$ cat config.mk
export PLATFORM = asap7
export DESIGN_NAME = data_demux_module
export DESIGN_NICKNAME = d
export VERILOG_FILES = /design/src/rtl/data_demux_module.sv
export SDC_FILE = /design/constraint.sdc
export NUM_CORES = 1
export LEC_CHECK = 0
export ABC_AREA = 1
export BUFFER_PORTS_ARGS = -buffer_cell BUFx4_ASAP7_75t_R
export CAP_MARGIN = 5
export CORE_ASPECT_RATIO = 1.25
export CORE_MARGIN = 1
export CORE_UTILIZATION = 40
export CORNER = TC
export CTS_CLUSTER_DIAMETER = 8
export DETAILED_ROUTE_END_ITERATION = 10
export PLACE_DENSITY = 0.64
export SLEW_MARGIN = 20
export SYNTH_ARGS = -nofsm -noshare
export SYNTH_HDL_FRONTEND = slang
export SYNTH_SLANG_ARGS = --single-unit
$ cat constraint.sdc
# times in ps, capacitances in fF
create_clock -name symbol_clk -period 810 [get_ports symbol_clk]
set_input_delay 162 -clock symbol_clk [delete_from_list [all_inputs] [get_ports symbol_clk]]
set_output_delay 162 -clock symbol_clk [all_outputs]
set_load 1 [all_outputs]
$ cat src/rtl/data_demux_module.sv
// data_demux_module: frame-aligned 1:3 symbol demultiplexer.
// Ports: symbol_clk/rst_n, mode, switch_clk_cycles (N), data_in,
//   in_valid, sync in; DS1..3_out + ds1..3_valid, locked, frame_err out.
// Optional DEMUX_STATS_EN adds 16-bit saturating ds1..3_cnt outputs.
module data_demux_module (
  input  logic        symbol_clk,
  input  logic        rst_n,
  input  logic [1:0]  mode,
  input  logic [2:0]  switch_clk_cycles,
  input  logic [7:0]  data_in,
  input  logic        in_valid,
  input  logic        sync,
  output logic [7:0]  DS1_out,
  output logic [7:0]  DS2_out,
  output logic [7:0]  DS3_out,
  output logic        ds1_valid,
  output logic        ds2_valid,
  output logic        ds3_valid,
  output logic        locked,
  output logic        frame_err
`ifdef DEMUX_STATS_EN
  ,
  output logic [15:0] ds1_cnt,
  output logic [15:0] ds2_cnt,
  output logic [15:0] ds3_cnt
`endif
);

  typedef enum logic [1:0] {
    S_IDLE,
    S_HUNT,
    S_LOCKED
  } state_e;

  state_e      state_q, state_d;
  logic [1:0]  mode_q;
  logic [2:0]  cnt_q, cnt_d;
  logic [7:0]  ds1_q, ds1_d;
  logic [7:0]  ds2_q, ds2_d;
  logic [7:0]  ds3_q, ds3_d;
  logic        v1_q, v1_d;
  logic        v2_q, v2_d;
  logic        v3_q, v3_d;
  logic        ferr_q, ferr_d;

  logic        mode_chg;
  logic        deliver;
  logic        ferr;
  logic [2:0]  idx3;
  logic [3:0]  idx;
  logic [3:0]  n4;
  logic [3:0]  n2;
  logic [3:0]  n3;
  logic [3:0]  n23;
  logic [1:0]  sel;

  always_comb begin
    mode_chg = (mode != mode_q);
    n4       = {1'b0, switch_clk_cycles};
    n2       = n4 / 4'd2;
    n3       = n4 / 4'd3;
    n23      = (n4 + n4) / 4'd3;
    idx3     = sync ? 3'd0 : cnt_q;
    idx      = {1'b0, idx3};
    ferr     = (state_q == S_LOCKED) && !mode_chg && in_valid
               && sync && (cnt_q != 3'd0);

    case (mode)
      2'b01:   sel = 2'd1;
      2'b10:   sel = (idx < n2) ? 2'd1 : 2'd2;
      2'b11:   sel = (idx < n3)  ? 2'd1 :
                     (idx < n23) ? 2'd2 : 2'd3;
      default: sel = 2'd0;
    endcase
    // a realigning sync is always slot 0 of a new frame -> DS1
    if (ferr) sel = 2'd1;

    state_d = state_q;
    cnt_d   = cnt_q;
    ds1_d   = ds1_q;
    ds2_d   = ds2_q;
    ds3_d   = ds3_q;
    v1_d    = 1'b0;
    v2_d    = 1'b0;
    v3_d    = 1'b0;
    ferr_d  = ferr;
    deliver = 1'b0;

    if (mode_chg) begin
      state_d = (mode == 2'b00) ? S_IDLE : S_HUNT;
      cnt_d   = 3'd0;
    end else begin
      unique case (state_q)
        S_IDLE: begin
          cnt_d = 3'd0;
          if (mode != 2'b00) state_d = S_HUNT;
        end
        S_HUNT: begin
          if (mode == 2'b00) begin
            state_d = S_IDLE;
          end else if (in_valid && sync) begin
            state_d = S_LOCKED;
            deliver = 1'b1;
          end
        end
        S_LOCKED: begin
          if (mode == 2'b00) state_d = S_IDLE;
          else if (in_valid) deliver = 1'b1;
        end
        default: state_d = S_IDLE;
      endcase
    end

    if (deliver) begin
      if (n4 <= 4'd1 || idx >= n4 - 4'd1) cnt_d = 3'd0;
      else cnt_d = idx3 + 3'd1;
      unique case (1'b1)
        (sel == 2'd1): begin ds1_d = data_in; v1_d = 1'b1; end
        (sel == 2'd2): begin ds2_d = data_in; v2_d = 1'b1; end
        (sel == 2'd3): begin ds3_d = data_in; v3_d = 1'b1; end
        default: ;
      endcase
    end
  end

  always_ff @(posedge symbol_clk or negedge rst_n) begin
    if (!rst_n) begin
      state_q <= S_IDLE;
      mode_q  <= 2'b00;
      cnt_q   <= 3'd0;
      ds1_q   <= 8'h00;
      ds2_q   <= 8'h00;
      ds3_q   <= 8'h00;
      v1_q    <= 1'b0;
      v2_q    <= 1'b0;
      v3_q    <= 1'b0;
      ferr_q  <= 1'b0;
    end else begin
      state_q <= state_d;
      mode_q  <= mode;
      cnt_q   <= cnt_d;
      ds1_q   <= ds1_d;
      ds2_q   <= ds2_d;
      ds3_q   <= ds3_d;
      v1_q    <= v1_d;
      v2_q    <= v2_d;
      v3_q    <= v3_d;
      ferr_q  <= ferr_d;
    end
  end

  assign DS1_out   = ds1_q;
  assign DS2_out   = ds2_q;
  assign DS3_out   = ds3_q;
  assign ds1_valid = v1_q;
  assign ds2_valid = v2_q;
  assign ds3_valid = v3_q;
  assign locked    = (state_q == S_LOCKED);
  assign frame_err = ferr_q;

`ifdef DEMUX_STATS_EN
  logic [15:0] c1_q, c1_d;
  logic [15:0] c2_q, c2_d;
  logic [15:0] c3_q, c3_d;

  function automatic logic [15:0] bump(
    input logic [15:0] c,
    input logic        hit
  );
    if (hit && c != 16'hFFFF) return c + 16'd1;
    return c;
  endfunction

  always_comb begin
    c1_d = bump(c1_q, v1_d);
    c2_d = bump(c2_q, v2_d);
    c3_d = bump(c3_q, v3_d);
    if (mode_chg) begin
      c1_d = 16'd0;
      c2_d = 16'd0;
      c3_d = 16'd0;
    end
  end

  always_ff @(posedge symbol_clk or negedge rst_n) begin
    if (!rst_n) begin
      c1_q <= 16'd0;
      c2_q <= 16'd0;
      c3_q <= 16'd0;
    end else begin
      c1_q <= c1_d;
      c2_q <= c2_d;
      c3_q <= c3_d;
    end
  end

  assign ds1_cnt = c1_q;
  assign ds2_cnt = c2_q;
  assign ds3_cnt = c3_q;
`endif

endmodule

### Word level (Yosys, flattened, before mapping)

Cells that the tools add are included.

* flip-flop bits (word level): 35
* bits of input ports: 17
* output and inout bits: 29
* logic and storage cells: 77

* add/sub/neg operators: 3
* div/mod/pow operators: 2
* order comparisons: 5
* equality and inequality tests: 12
* muxes and demuxes: 29
* reduce and logical (&&, ||, !) cells: 16

Operator list (count)
* $mux W2: 8
* $mux W3: 5
* $mux W1: 13
* $pmux W2 S3: 2
* $eq A2 B2 Y1 const B: 5
* $lt A3 B4 Y1: 2
* $eq A2 B1 Y1 const B: 3
* $reduce_and A2 Y1: 3
* $reduce_bool A3 Y1: 2
* $logic_and A1 B1 Y1: 5
* $add A3 B3 Y4: 1
* $div A3 B2 Y4 const B: 1
* $div A4 B2 Y4 const B: 1
* $ge A3 B4 Y1: 1
* $logic_not A2 Y1: 2
* $ne A4 B4 Y1 const B: 1
* $sub A3 B1 Y4 const B: 1
* $add A3 B1 Y3 const B: 1
* $le A3 B1 Y1 const B: 1
* $lt A3 B2 Y1: 1
* $ne A3 B1 Y1 const B: 1
* $ne A3 B3 Y1 const B: 1
* $reduce_and A3 Y1: 1
* $ne A2 B2 Y1: 1
* other kinds (4): 4

### Depth between registers and ports, before layout

Gate-level depths: netlist (run 1).

* depth in word-level cells: 10
* mapped depth: 11
* depth with buffers taken out: 10

### Least setup slack after synthesis (run 1)

Ideal clock, no wire load.

* path kind: in2reg
* start: input port mode[0]
* end: register ds3_q[6] (netlist: DS3_out[6])
* library setup time: 21.9 ps
* arrival: 382.0 ps
* required time: 788.1 ps
* setup slack: 406.1 ps
* stages: 10
* buffers on the path: 3
* cell sequence: BUFx6f XOR2x1 NAND2x2 INVx2 AND3x1 BUFx6f NAND3x2 BUFx12f NOR3x1 NOR2x2

* cells in the longest elaborated chain, start to end: 9
* elaborated cells on any way between the ends: 18
* classes of those cells: 5 x eq/ne; 6 x mux; 7 x reduce/logical

RTL lines
* start, declared: RTL line 8 `input logic [1:0] mode,`
* $ne A2 B2 Y1: RTL line 58 `mode_chg = (mode != mode_q);`
* $logic_not A1 Y1: RTL line 65 `ferr = (state_q == S_LOCKED) && !mode_chg && in_valid`
* $logic_and A1 B1 Y1 (2 in series): RTL line 65
* $logic_and A1 B1 Y1 (2 in series): RTL line 66 `&& sync && (cnt_q != 3'd0);`
* $mux W2: RTL line 76 `if (ferr) sel = 2'd1;`
* $eq A2 B2 Y1: RTL line 120 `(sel == 2'd3): begin ds3_d = data_in; v3_d = 1'b1; end`
* $reduce_and A2 Y1 (no line) (*)
* end signal, assigned: RTL line 144 `ds3_q <= ds3_d;`
* end, declared: RTL line 40 `logic [7:0] ds3_q, ds3_d;`

Every way passes the cells marked *; elsewhere a longest branch is shown, timed or not.
A chain may end at the register's enable or synchronous reset.

### Worst setup path in the final report (run 1)

* start: input port sync
* end: register ds2_q[6] (netlist: DS2_out[6])

* cells in the longest elaborated chain, start to end: 8
* elaborated cells on any way between the ends: 18
* classes of those cells: 3 x order compare; 1 x eq/ne; 10 x mux; 4 x reduce/logical

RTL lines
* start, declared: RTL line 12 `input logic sync,`
* $mux W3: RTL line 63 `idx3 = sync ? 3'd0 : cnt_q;`
* $lt A3 B4 Y1: RTL line 72 `(idx < n23) ? 2'd2 : 2'd3;`
* $mux W1: RTL line 72
* $mux W2: RTL line 71 `2'b11: sel = (idx < n3) ? 2'd1 :`
* $pmux W2 S3: RTL line 68 `case (mode)`
* $mux W2: RTL line 76
* $eq A2 B2 Y1: RTL line 119 `(sel == 2'd2): begin ds2_d = data_in; v2_d = 1'b1; end`
* $reduce_and A2 Y1 (no line) (*)
* end signal, assigned: RTL line 143 `ds2_q <= ds2_d;`
* end, declared: RTL line 39 `logic [7:0] ds2_q, ds2_d;`

Marked as above.

==> results of run 1 <==
## layer usage
layer | part of all wire | track usage | up-vias | wire, µm
M1 | - | - | 847 | -
M2 | 0.33 | 0.125 | 1156 | 187
M3 | 0.54 | 0.131 | 94 | 309
M4 | 0.095 | 0.0220 | 21 | 54
M5 | 0.030 | 0.0172 | 0 | 17
M6 | 0 | 0 | 0 | 0
M7 | 0 | 0 | - | 0
## critical path, cell delays in order
cell	delay, ps
BUFx4	28
NOR2x2	25
INVx1	25
NAND2x1	24
OAI21x1	16
AOI21x1	15
OAI21x1	80
INVx6	57
NOR3x1	39
NOR2x2	13
## worst min-delay path by stage
stage	startpoint	cells after the start	slack (ps)	to
2_1_floorplan	DS1_out[6]	1	56	DS1_out[6]
3_3_place_gp	DS1_out[3]	1	58	DS1_out[3]
3_5_place_dp	DS1_out[6]	1	58	DS1_out[6]
4_1_cts	DS1_out[6]	1	55	DS1_out[6]
5_1_grt	DS1_out[6]	1	58	DS1_out[6]
6_report	DS1_out[6]	1	55	DS1_out[6]
## Yosys cell counts, types with 2 or more instances
| master | n |
|---|---|
| NAND2x2 | 3 |
| BUFx6f | 5 |
| AOI21x1 | 31 |
| OAI21x1 | 13 |
| AO21x1 | 2 |
| NOR3x1 | 17 |
| XOR2x2 | 3 |
| AND3x1 | 3 |
| OA21x2 | 2 |
| NAND2x1 | 17 |
| INVx2 | 3 |
| BUFx12f | 2 |
| INVx1 | 41 |
| DFFASRHQNx1 | 35 |
| NOR2x2 | 16 |
| AND2x2 | 3 |
| NOR2x1 | 25 |
| OR3x1 | 6 |
## cell type report
cell class / instances / area [µm²] / share of cell area
sequential: 35 / 13.3 / 0.318
clock buffer: 6 / 0.569 / 0.0136
tie: 35 / 1.53 / 0.0367
timing repair buffer: 45 / 4.59 / 0.110
tap: 74 / 2.16 / 0.0518
multi-input combinational: 146 / 17.2 / 0.413
clock inverter: 2 / 0.175 / 0.00420
inverter: 46 / 2.16 / 0.0518
## logic make-up after synthesis
logic type / after synthesis / synth area share
other cells: 1 / 0.00129
flops: 35 / 0.390
buf+inv: 54 / 0.103
simple gates: 94 / 0.325
compound gates: 48 / 0.162
xor+xnor: 4 / 0.0193
## report_power, final
part           total (mW)  internal [mW]  switching, mW
clock              0.0315         0.0128         0.0188
combinational      0.0668         0.0335         0.0333
sequential         0.0655         0.0582        0.00729
total               0.164          0.104         0.0593
## flip-flops by register name (all words and copies together), names as in the netlist
signal and flops:
cnt_q 3, DS3_out 8, DS1_out 8, ds3_valid 1
mode_q 2, ds1_valid 1, ds2_valid 1, frame_err 1
state_q 2, DS2_out 8
## metrics by stage
step | instance area, µm² | setup WS (ps)
3_3_place_gp | 40.9 | 298
5_1_grt | 41.7 | 340
2_1_floorplan | 35.5 | 406
6_report | 41.7 | 350
4_1_cts | 41.7 | 351
3_5_place_dp | 40.9 | 292
==> impl_results.md, run 1 <==
- Status: completed
- Pin count of the biggest net entering global routing: 36
- Top-area cell type share of the netlist area: 0.390
- Cell taking the most area after synthesis: DFFASRHQNx1
- Count of final hold-check violations: 0
- Top_reg_cell synth: DFFASRHQNx1
- Initial Util: 0.415
- CP startpoint kind: input pin
- Synth area leaders: DFFASRHQNx1 (39%), AOI21x1 (11%), NOR3x1 (8.0%), NOR2x2 (6.9%), NOR2x1 (6.4%)
- Hold slack: between 50 and 60 ps
- Total Wirelength: about 570 µm
- Ys async rst share: 1.00
- Period minus WS final: 460 ps
- Number of global-route vias before repair: 2138
- Period utilization: 0.568
- Top-level I/O count: 46
- Final Setup Violations: 0
- Fmax: 2170 MHz
- RSZ-0062 raised after global routing: false
- CTS Hold Bufs: 0
- Yosys reg bits: 35
- Die X: 10.2 µm
- Distinct cell type count of the synthesized netlist: 27
- Clock transition at path regs: between 30 and 40 ps
- Vias after detailed routing: about 2100
- Die H: 12.3 µm
- Drt first pass iters: 3
- Crit Path Max Fanout: 18
- Final core utilization: 0.508
- Beginning of the critical path: sync
- Vias per cell: roughly 5.4
- Root Driver: BUFx2
- Port buffer count: 45
- Clock sink count: 35
- # placed instances: between 300 and 400
- Cts bufs inserted: 5
- Setup crit end: DS2_out[6]
- Most frequent cells in the layout: BUFx4 (45), INVx1 (41), DFFASRHQNx1 (35), TIEHIx1 (35), AOI21x1 (31)
- GRT overflow: 0
- Post-Route Skew: 5.21 ps
- # fillers: 456
- # rows: 37
- Worst Reg2Reg Path Length in Cells: 9
- Ratio of cells with drive above 1 in the final layout: 0.279
- Worst Path Arrival: 494 ps
- Drt drc: 0
- Synthesis-to-finish area growth: 22.4%
- Commonest non-fill, non-tap cell in the layout: BUFx4
- Mapped Cells: 236
- Slew HR: 0.272
- FF-to-FF Start: cnt_q[1]
- Final nets: 331
- Clock Latency Late Sink: 53 ps
- Resized Gates After CTS: 0
- Post-Layout Cell Count: 389
- Starting DRT DRC Count: 24
- Avg Inst Size Synth: between 0.1 and 0.15 µm²
- Pwr/cell area: slightly below 4000 mW/mm²
- WL/cell: 1.46 µm
- Max-cap violations: 0
- Total track usage: 0.0608
- First-pass GRT wire length: 979 µm
- Final Slew Violations: 0
- GPL Wtd Cong: 0.531
- Mapped Area: 34.0 µm²
- Reg2Reg Setup Slack: about 400 ps
- Reg-to-Reg End: DS2_out[6]
- Clock Path Buffers: 2
- Post-CTS Setup Inserts: 0
- H-tree levels: 2
- Worst endpoint required time: 845 ps
- Post-synthesis sequential area ratio: 0.390
- CTS tree: built
- Setup TNS: 0 ps
- Critical Path End Type: register
- Tot Pwr: roughly 160 µW
- Synth warn: 1
- Final ANT Viol Nets: 0
- HP Class: register to register
- Post-DP HPWL: ~460 µm
- Inserted Diodes: 0
- Worst-margin pin slew: about 230 ps
- Area of the core: 82.0 µm²
- Peak VDD IR: 0.912 mV
- LEAKAGE: 29.0 nW
- Die area: 126 µm²
- WS Path Type: input pin to register
Note: power is estimated with default switching activity, not from simulation.
==> run 2, diff against run 1 <==
Clock period 810 ps to 440 ps, I/O delays scaled along.
==> impl_results.md, run 2 (same netlist as run 1, synthesis figures left out) <==
- Total Wirelength: 571 µm (was 568 µm)
- Slew HR: 0.590 (was 0.272)
- Total track usage: 0.0598 (was 0.0608)
- HP Class: input pin to async pin (was register to register)
- Peak VDD IR: 1.82 mV (was 0.912 mV)
- Drt drc: 0 (unchanged)
- Commonest non-fill, non-tap cell in the layout: BUFx4 (unchanged)
- Final ANT Viol Nets: 0 (unchanged)
- Initial Util: 0.415 (unchanged)
- CTS tree: built (unchanged)
- RSZ-0062 raised after global routing: false (unchanged)
- Synthesis-to-finish area growth: 23.2% (was 22.4%)
- # rows: 37 (unchanged)
- Ratio of cells with drive above 1 in the final layout: 0.284 (was 0.279)
- Die area: 126 µm² (unchanged)
- Max-cap violations: 0 (unchanged)
- Vias per cell: 5.39 (was 5.44)
- Vias after detailed routing: 2107 (was 2118)
- Post-Route Skew: 5.67 ps (was 5.21 ps)
- Final nets: 333 (was 331)
- GRT overflow: 0 (unchanged)
- CTS Hold Bufs: 0 (unchanged)
- CP startpoint kind: register (was input pin)
- WL/cell: 1.46 µm (about the same)
- GPL Wtd Cong: 0.528 (was 0.531)
- Tot Pwr: 306 µW (was 164 µW)
- H-tree levels: 2 (unchanged)
- First-pass GRT wire length: 968 µm (was 979 µm)
- Clock sink count: 35 (unchanged)
- Period utilization: 0.802
- Starting DRT DRC Count: 31 (was 24)
- Post-DP HPWL: 463 µm (was 460 µm)
- WS Path Type: register to register (was input pin to register)
- Drt first pass iters: 2 (was 3)
- Pin count of the biggest net entering global routing: 36 (unchanged)
- M2 usage in global routing: 0.124 (was 0.125)
- Cts bufs inserted: 5 (unchanged)
- Pwr/cell area: 7290 mW/mm² (was 3930 mW/mm²)
- Port buffer count: 45 (unchanged)
- Crit Path Max Fanout: 18 (unchanged)
- Inserted Diodes: 0 (unchanged)
- # fillers: 477 (was 456)
- Period minus WS final: 353 ps
- Worst-margin pin slew: 131 ps (was 233 ps)
- Final Setup Violations: 0 (unchanged)
- M4 Resource Use GR: 0.0210 (was 0.0220)
- Number of global-route vias before repair: 2065 (was 2138)
- Clock Latency Late Sink: 52 ps (was 53 ps)
- Clock transition at path regs: 35 ps (was 39 ps)
- Resized Gates After CTS: 0 (unchanged)
- Grt M3 use: 0.127 (was 0.131)
- Setup TNS: 0 ps (unchanged)
- Count of final hold-check violations: 0 (unchanged)
- Critical Path End Type: register (unchanged)
- Fmax: 2830 MHz
- Post-CTS Setup Inserts: 0 (unchanged)
- Die X: 10.2 µm (unchanged)
- Busiest grt layer: M3 (unchanged)
- Worst Path Arrival: 386 ps (was 494 ps)
- Clock Path Buffers: 2 (unchanged)
- LEAKAGE: 29.3 nW (was 29.0 nW)
- Worst endpoint required time: 473 ps (was 845 ps)
- Top-level I/O count: 46 (unchanged)
- Status: completed (unchanged)
- Area of the core: 82.0 µm² (unchanged)
- Root Driver: BUFx2 (unchanged)
- Most frequent cells in the layout: BUFx4 (45), INVx1 (41), DFFASRHQNx1 (35), TIEHIx1 (35), AOI21x1 (31) (unchanged)
- Final Slew Violations: 0 (unchanged)
- Die H: 12.3 µm (unchanged)
[run 2: worst paths after layout]
kind / start / to / slack [ps] / cells after the start
max: state_q[0] / DS2_out[7] / 87 / 8
min: rst_n / DS3_out[5] / 43 / 1
max reg2reg: state_q[0] / DS2_out[7] / 87 / 8
min reg2reg: DS1_out[5] / DS1_out[5] / 56 / 1
max in group asynchronous: rst_n / mode_q[0] / 365 / 1
min in group symbol_clk: mode[1] / mode_q[1] / 45 / 1
[run 2: routing by layer]
| layer | routed length (µm) | part of all wire |
|---|---|---|
| M2 | 199 | 0.35 |
| M3 | 301 | 0.53 |
| M4 | 50 | 0.088 |
| M5 | 19 | 0.033 |
| M6 | 0 | 0 |
| M7 | 0 | 0 |
[run 2: power breakdown]
group	internal [mW]	switching, mW
Clock	0.0296	0.0322
Combinational	0.0621	0.0611
Sequential	0.107	0.0134
Total	0.199	0.107
[run 2: cell type report]
type	instances	area, µm²	share of cell area
Clock buffer	7	0.744	0.0177
Inverter	46	2.16	0.0515
Sequential cell	35	13.3	0.317
Timing Repair Buffer	47	4.77	0.114
Tap cell	74	2.16	0.0515
Tie cell	35	1.53	0.0365
Clock inverter	1	0.0729	0.00174
Multi-Input combinational cell	146	17.2	0.411
[run 2: worst max-delay path, cell delays in order, from the launching register on]
cell and delay, ps:
DFFASRHQNx1 80, INVx2 22, NOR2x2 16, INVx1 21, OAI21x1 13, AND3x1 43, NAND3x2 81, NOR3x1 39
NOR2x2 14
[run 2: stage by stage]
step	cell area (µm²)	instances	setup slack, ps	hold WS, ps	utilization
6_report	41.9	391	87.1	43.1	0.511
5_1_grt	41.9	391	71.1	40.0	0.511
4_1_cts	41.9	391	86.6	42.9	0.511
3_5_place_dp	41.1	383	48.8	58.1	0.501
3_3_place_gp	41.1	383	52.5	57.8	0.501
2_1_floorplan	35.5	270	110	56.0	-
==> run 3, diff against run 2 <==
Settings changed: PLACE_DENSITY 0.64 to 0.66.
Clock period 440 ps to 315 ps, I/O delays scaled along.
==> impl_results.md, run 3 (same netlist as run 1, synthesis figures left out) <==
- Hold Startpoint: mode[1]
- # rows: 37 (unchanged)
- Status: completed (unchanged)
- WS Path Type: register to register (unchanged)
- Cts bufs inserted: 5 (unchanged)
- Clock sink count: 35 (unchanged)
- Clock transition at path regs: 33 ps (was 35 ps)
- GPL Wtd Cong: 0.536 (was 0.528)
- Final Slew Violations: 0 (unchanged)
- M3 WL: 331 µm (was 301 µm)
- CTS tree: built (unchanged)
- WL/cell: 1.43 µm (was 1.46 µm)
- M2 WL: 195 µm (was 199 µm)
- FF-to-FF Start: cnt_q[1] (was state_q[0])
- Pwr/cell area: 9760 mW/mm² (was 7290 mW/mm²)
- Switching power: 153 µW (was 107 µW)
- Vias after detailed routing: 2250 (was 2107)
- Inserted Diodes: 0 (unchanged)
- CTS Hold Bufs: 0 (unchanged)
- Final nets: 366 (was 333)
- Total track usage: 0.0644 (was 0.0598)
- Count of final hold-check violations: 0 (unchanged)
- Peak VDD IR: 3.05 mV (was 1.82 mV)
- Clock Latency Late Sink: 52 ps (about the same)
- Drt first pass iters: 3 (was 2)
- GRT overflow: 0 (unchanged)
- Pin count of the biggest net entering global routing: 36 (unchanged)
- Starting DRT DRC Count: 3 (was 31)
- # fillers: 453 (was 477)
- Total Wirelength: 605 µm (was 571 µm)
- Wire length on M4: 54 µm (was 50 µm)
- Final ANT Viol Nets: 0 (unchanged)
- Hold EP: mode_q[1]
- Commonest non-fill, non-tap cell in the layout: BUFx4 (unchanged)
- Clock share of power: 0.197 (was 0.202)
- Fmax: 3260 MHz (was 2830 MHz)
- Post-DP HPWL: 508 µm (was 463 µm)
- RSZ-0062 raised after global routing: true (was false)
- Beginning of the critical path: cnt_q[1] (was state_q[0])
- Most frequent cells in the layout: BUFx4 (45), INVx1 (41), DFFASRHQNx1 (35), TIEHIx1 (35) (was BUFx4 (45), INVx1 (41), DFFASRHQNx1 (35), TIEHIx1 (35), AOI21x1 (31))
- Critical Path End Type: register (unchanged)
- Worst-margin pin slew: 86.3 ps (was 131 ps)
- Reg-to-Reg End: DS1_out[7] (was DS2_out[7])
- Worst endpoint required time: 348 ps (was 473 ps)
- H-tree levels: 2 (unchanged)
- Die area: 126 µm² (unchanged)
- Top-level I/O count: 46 (unchanged)
- Worst Reg2Reg Path Length in Cells: 9 (was 8)
- Max-cap violations: 0 (unchanged)
- HP Class: input pin to register (was input pin to async pin)
- Root Driver: BUFx2 (unchanged)
- Post-Route Skew: 4.08 ps (was 5.67 ps)
- First-pass GRT wire length: 1040 µm (was 968 µm)
- Worst Path Arrival: 340 ps (was 386 ps)
- Reg2Reg Setup Slack: 9 ps (was 87 ps)
- Die H: 12.3 µm (unchanged)
- LEAKAGE: 35.3 nW (was 29.3 nW)
- Sequential share of power: 0.382 (was 0.395)
- Hold slack: 16.6 ps (was 43.1 ps)
- Tot Pwr: 440 µW (was 306 µW)
- Crit Path Max Fanout: 11 (was 18)
- Area of the core: 82.0 µm² (unchanged)
- Cell depth of the worst hold path: 1
- Sw Share: 0.348 (was 0.349)
- Slew HR: 0.730 (was 0.590)
- Clock Path Buffers: 2 (unchanged)
- Period minus WS final: 306 ps (was 353 ps)
- CP startpoint kind: register (unchanged)
- Synthesis-to-finish area growth: 32.5% (was 23.2%)
- Initial Util: 0.415 (unchanged)
- Port buffer count: 45 (unchanged)
- Int Power: 287 µW (was 199 µW)
- Ratio of cells with drive above 1 in the final layout: 0.351 (was 0.284)
- Final Setup Violations: 0 (unchanged)
- Period utilization: 0.973 (was 0.802)
- Die X: 10.2 µm (unchanged)
- Vias per cell: 5.31 (was 5.39)
- Drt drc: 0 (unchanged)
- Logic pwr share: 0.421 (was 0.403)
- Number of global-route vias before repair: 2356 (was 2065)
-- run 3: changes by cell type in the layout (fill, tap and decap cells not counted) --
cell    delta
BUFx6f     +3
BUFx10     +1
BUFx3     +29
-- run 3: repair_timing --
| item | CTS | global route |
|---|---|---|
| hold endpoints to repair | 0 | 0 |
| setup buffers | 0 | 3 |
| gates resized for setup | 0 | 1 |
| setup endpoints to repair | 0 | 20 |
-- run 3: power by group through the flow --
stage	clock network (mW)	logic (mW)	registers [mW]
5_1_grt	0.0928	0.196	0.171
2_1_floorplan	0	0.105	0.171
6_report	0.0868	0.185	0.168
4_1_cts	0.0885	0.185	0.169
3_5_place_dp	0	0.185	0.173
3_3_place_gp	0	0.184	0.172
-- run 3: metal layers --
layer | global-route usage | share of wire | vias to the layer above
M7 | 0 | 0 | -
M6 | 0 | 0 | 0
M5 | 0.0192 | 0.038 | 0
M4 | 0.0217 | 0.089 | 23
M3 | 0.145 | 0.55 | 106
M2 | 0.125 | 0.32 | 1205
M1 | - | - | 916
-- run 3: layout make-up --
| cell class | instances | area (µm²) | area share |
|---|---|---|---|
| Clock buffer | 7 | 0.744 | 0.0165 |
| Clock inverter | 1 | 0.0729 | 0.00162 |
| Inverter | 46 | 2.16 | 0.0479 |
| Multi-Input combinational cell | 146 | 17.2 | 0.382 |
| Sequential cell | 35 | 13.3 | 0.294 |
| Tap cell | 74 | 2.16 | 0.0479 |
| Tie cell | 35 | 1.53 | 0.0339 |
| Timing Repair Buffer | 80 | 7.95 | 0.176 |
-- run 3: how the worst max path moves through the flow --
stage	to	slack, ps	depth (start not counted)
6_report	DS1_out[7]	9	9
2_1_floorplan	DS3_out[6]	10	10
4_1_cts	DS1_out[5]	7	9
3_3_place_gp	DS1_out[4]	-8	10
5_1_grt	DS3_out[2]	-5	9
3_5_place_dp	DS1_out[7]	-10	10
-- run 3: worst max-delay path: stages, from the launching register on --
cell and delay (ps):
DFFASRHQNx1 77, NOR2x2 30, NOR2x1 22, OAI21x1 22
NOR2x1 22, NOR2x2 19, NAND2x1 16, NAND2x2 35
NOR2x1 23, AOI21x1 17
-- run 3: through the flow --
stage | TNS (ps) | std cells | utilization | worst slack [ps] | area, µm²
floorplan | 0 | 270 | - | 10.1 | 35.5
global placement | -57.4 | 413 | 0.536 | -7.90 | 44.0
detailed placement | -88.5 | 413 | 0.536 | -10.3 | 44.0
CTS | 0 | 421 | 0.546 | 6.91 | 44.8
global route | -38.8 | 424 | 0.550 | -5.08 | 45.1
finish | 0 | 424 | 0.550 | 8.50 | 45.1
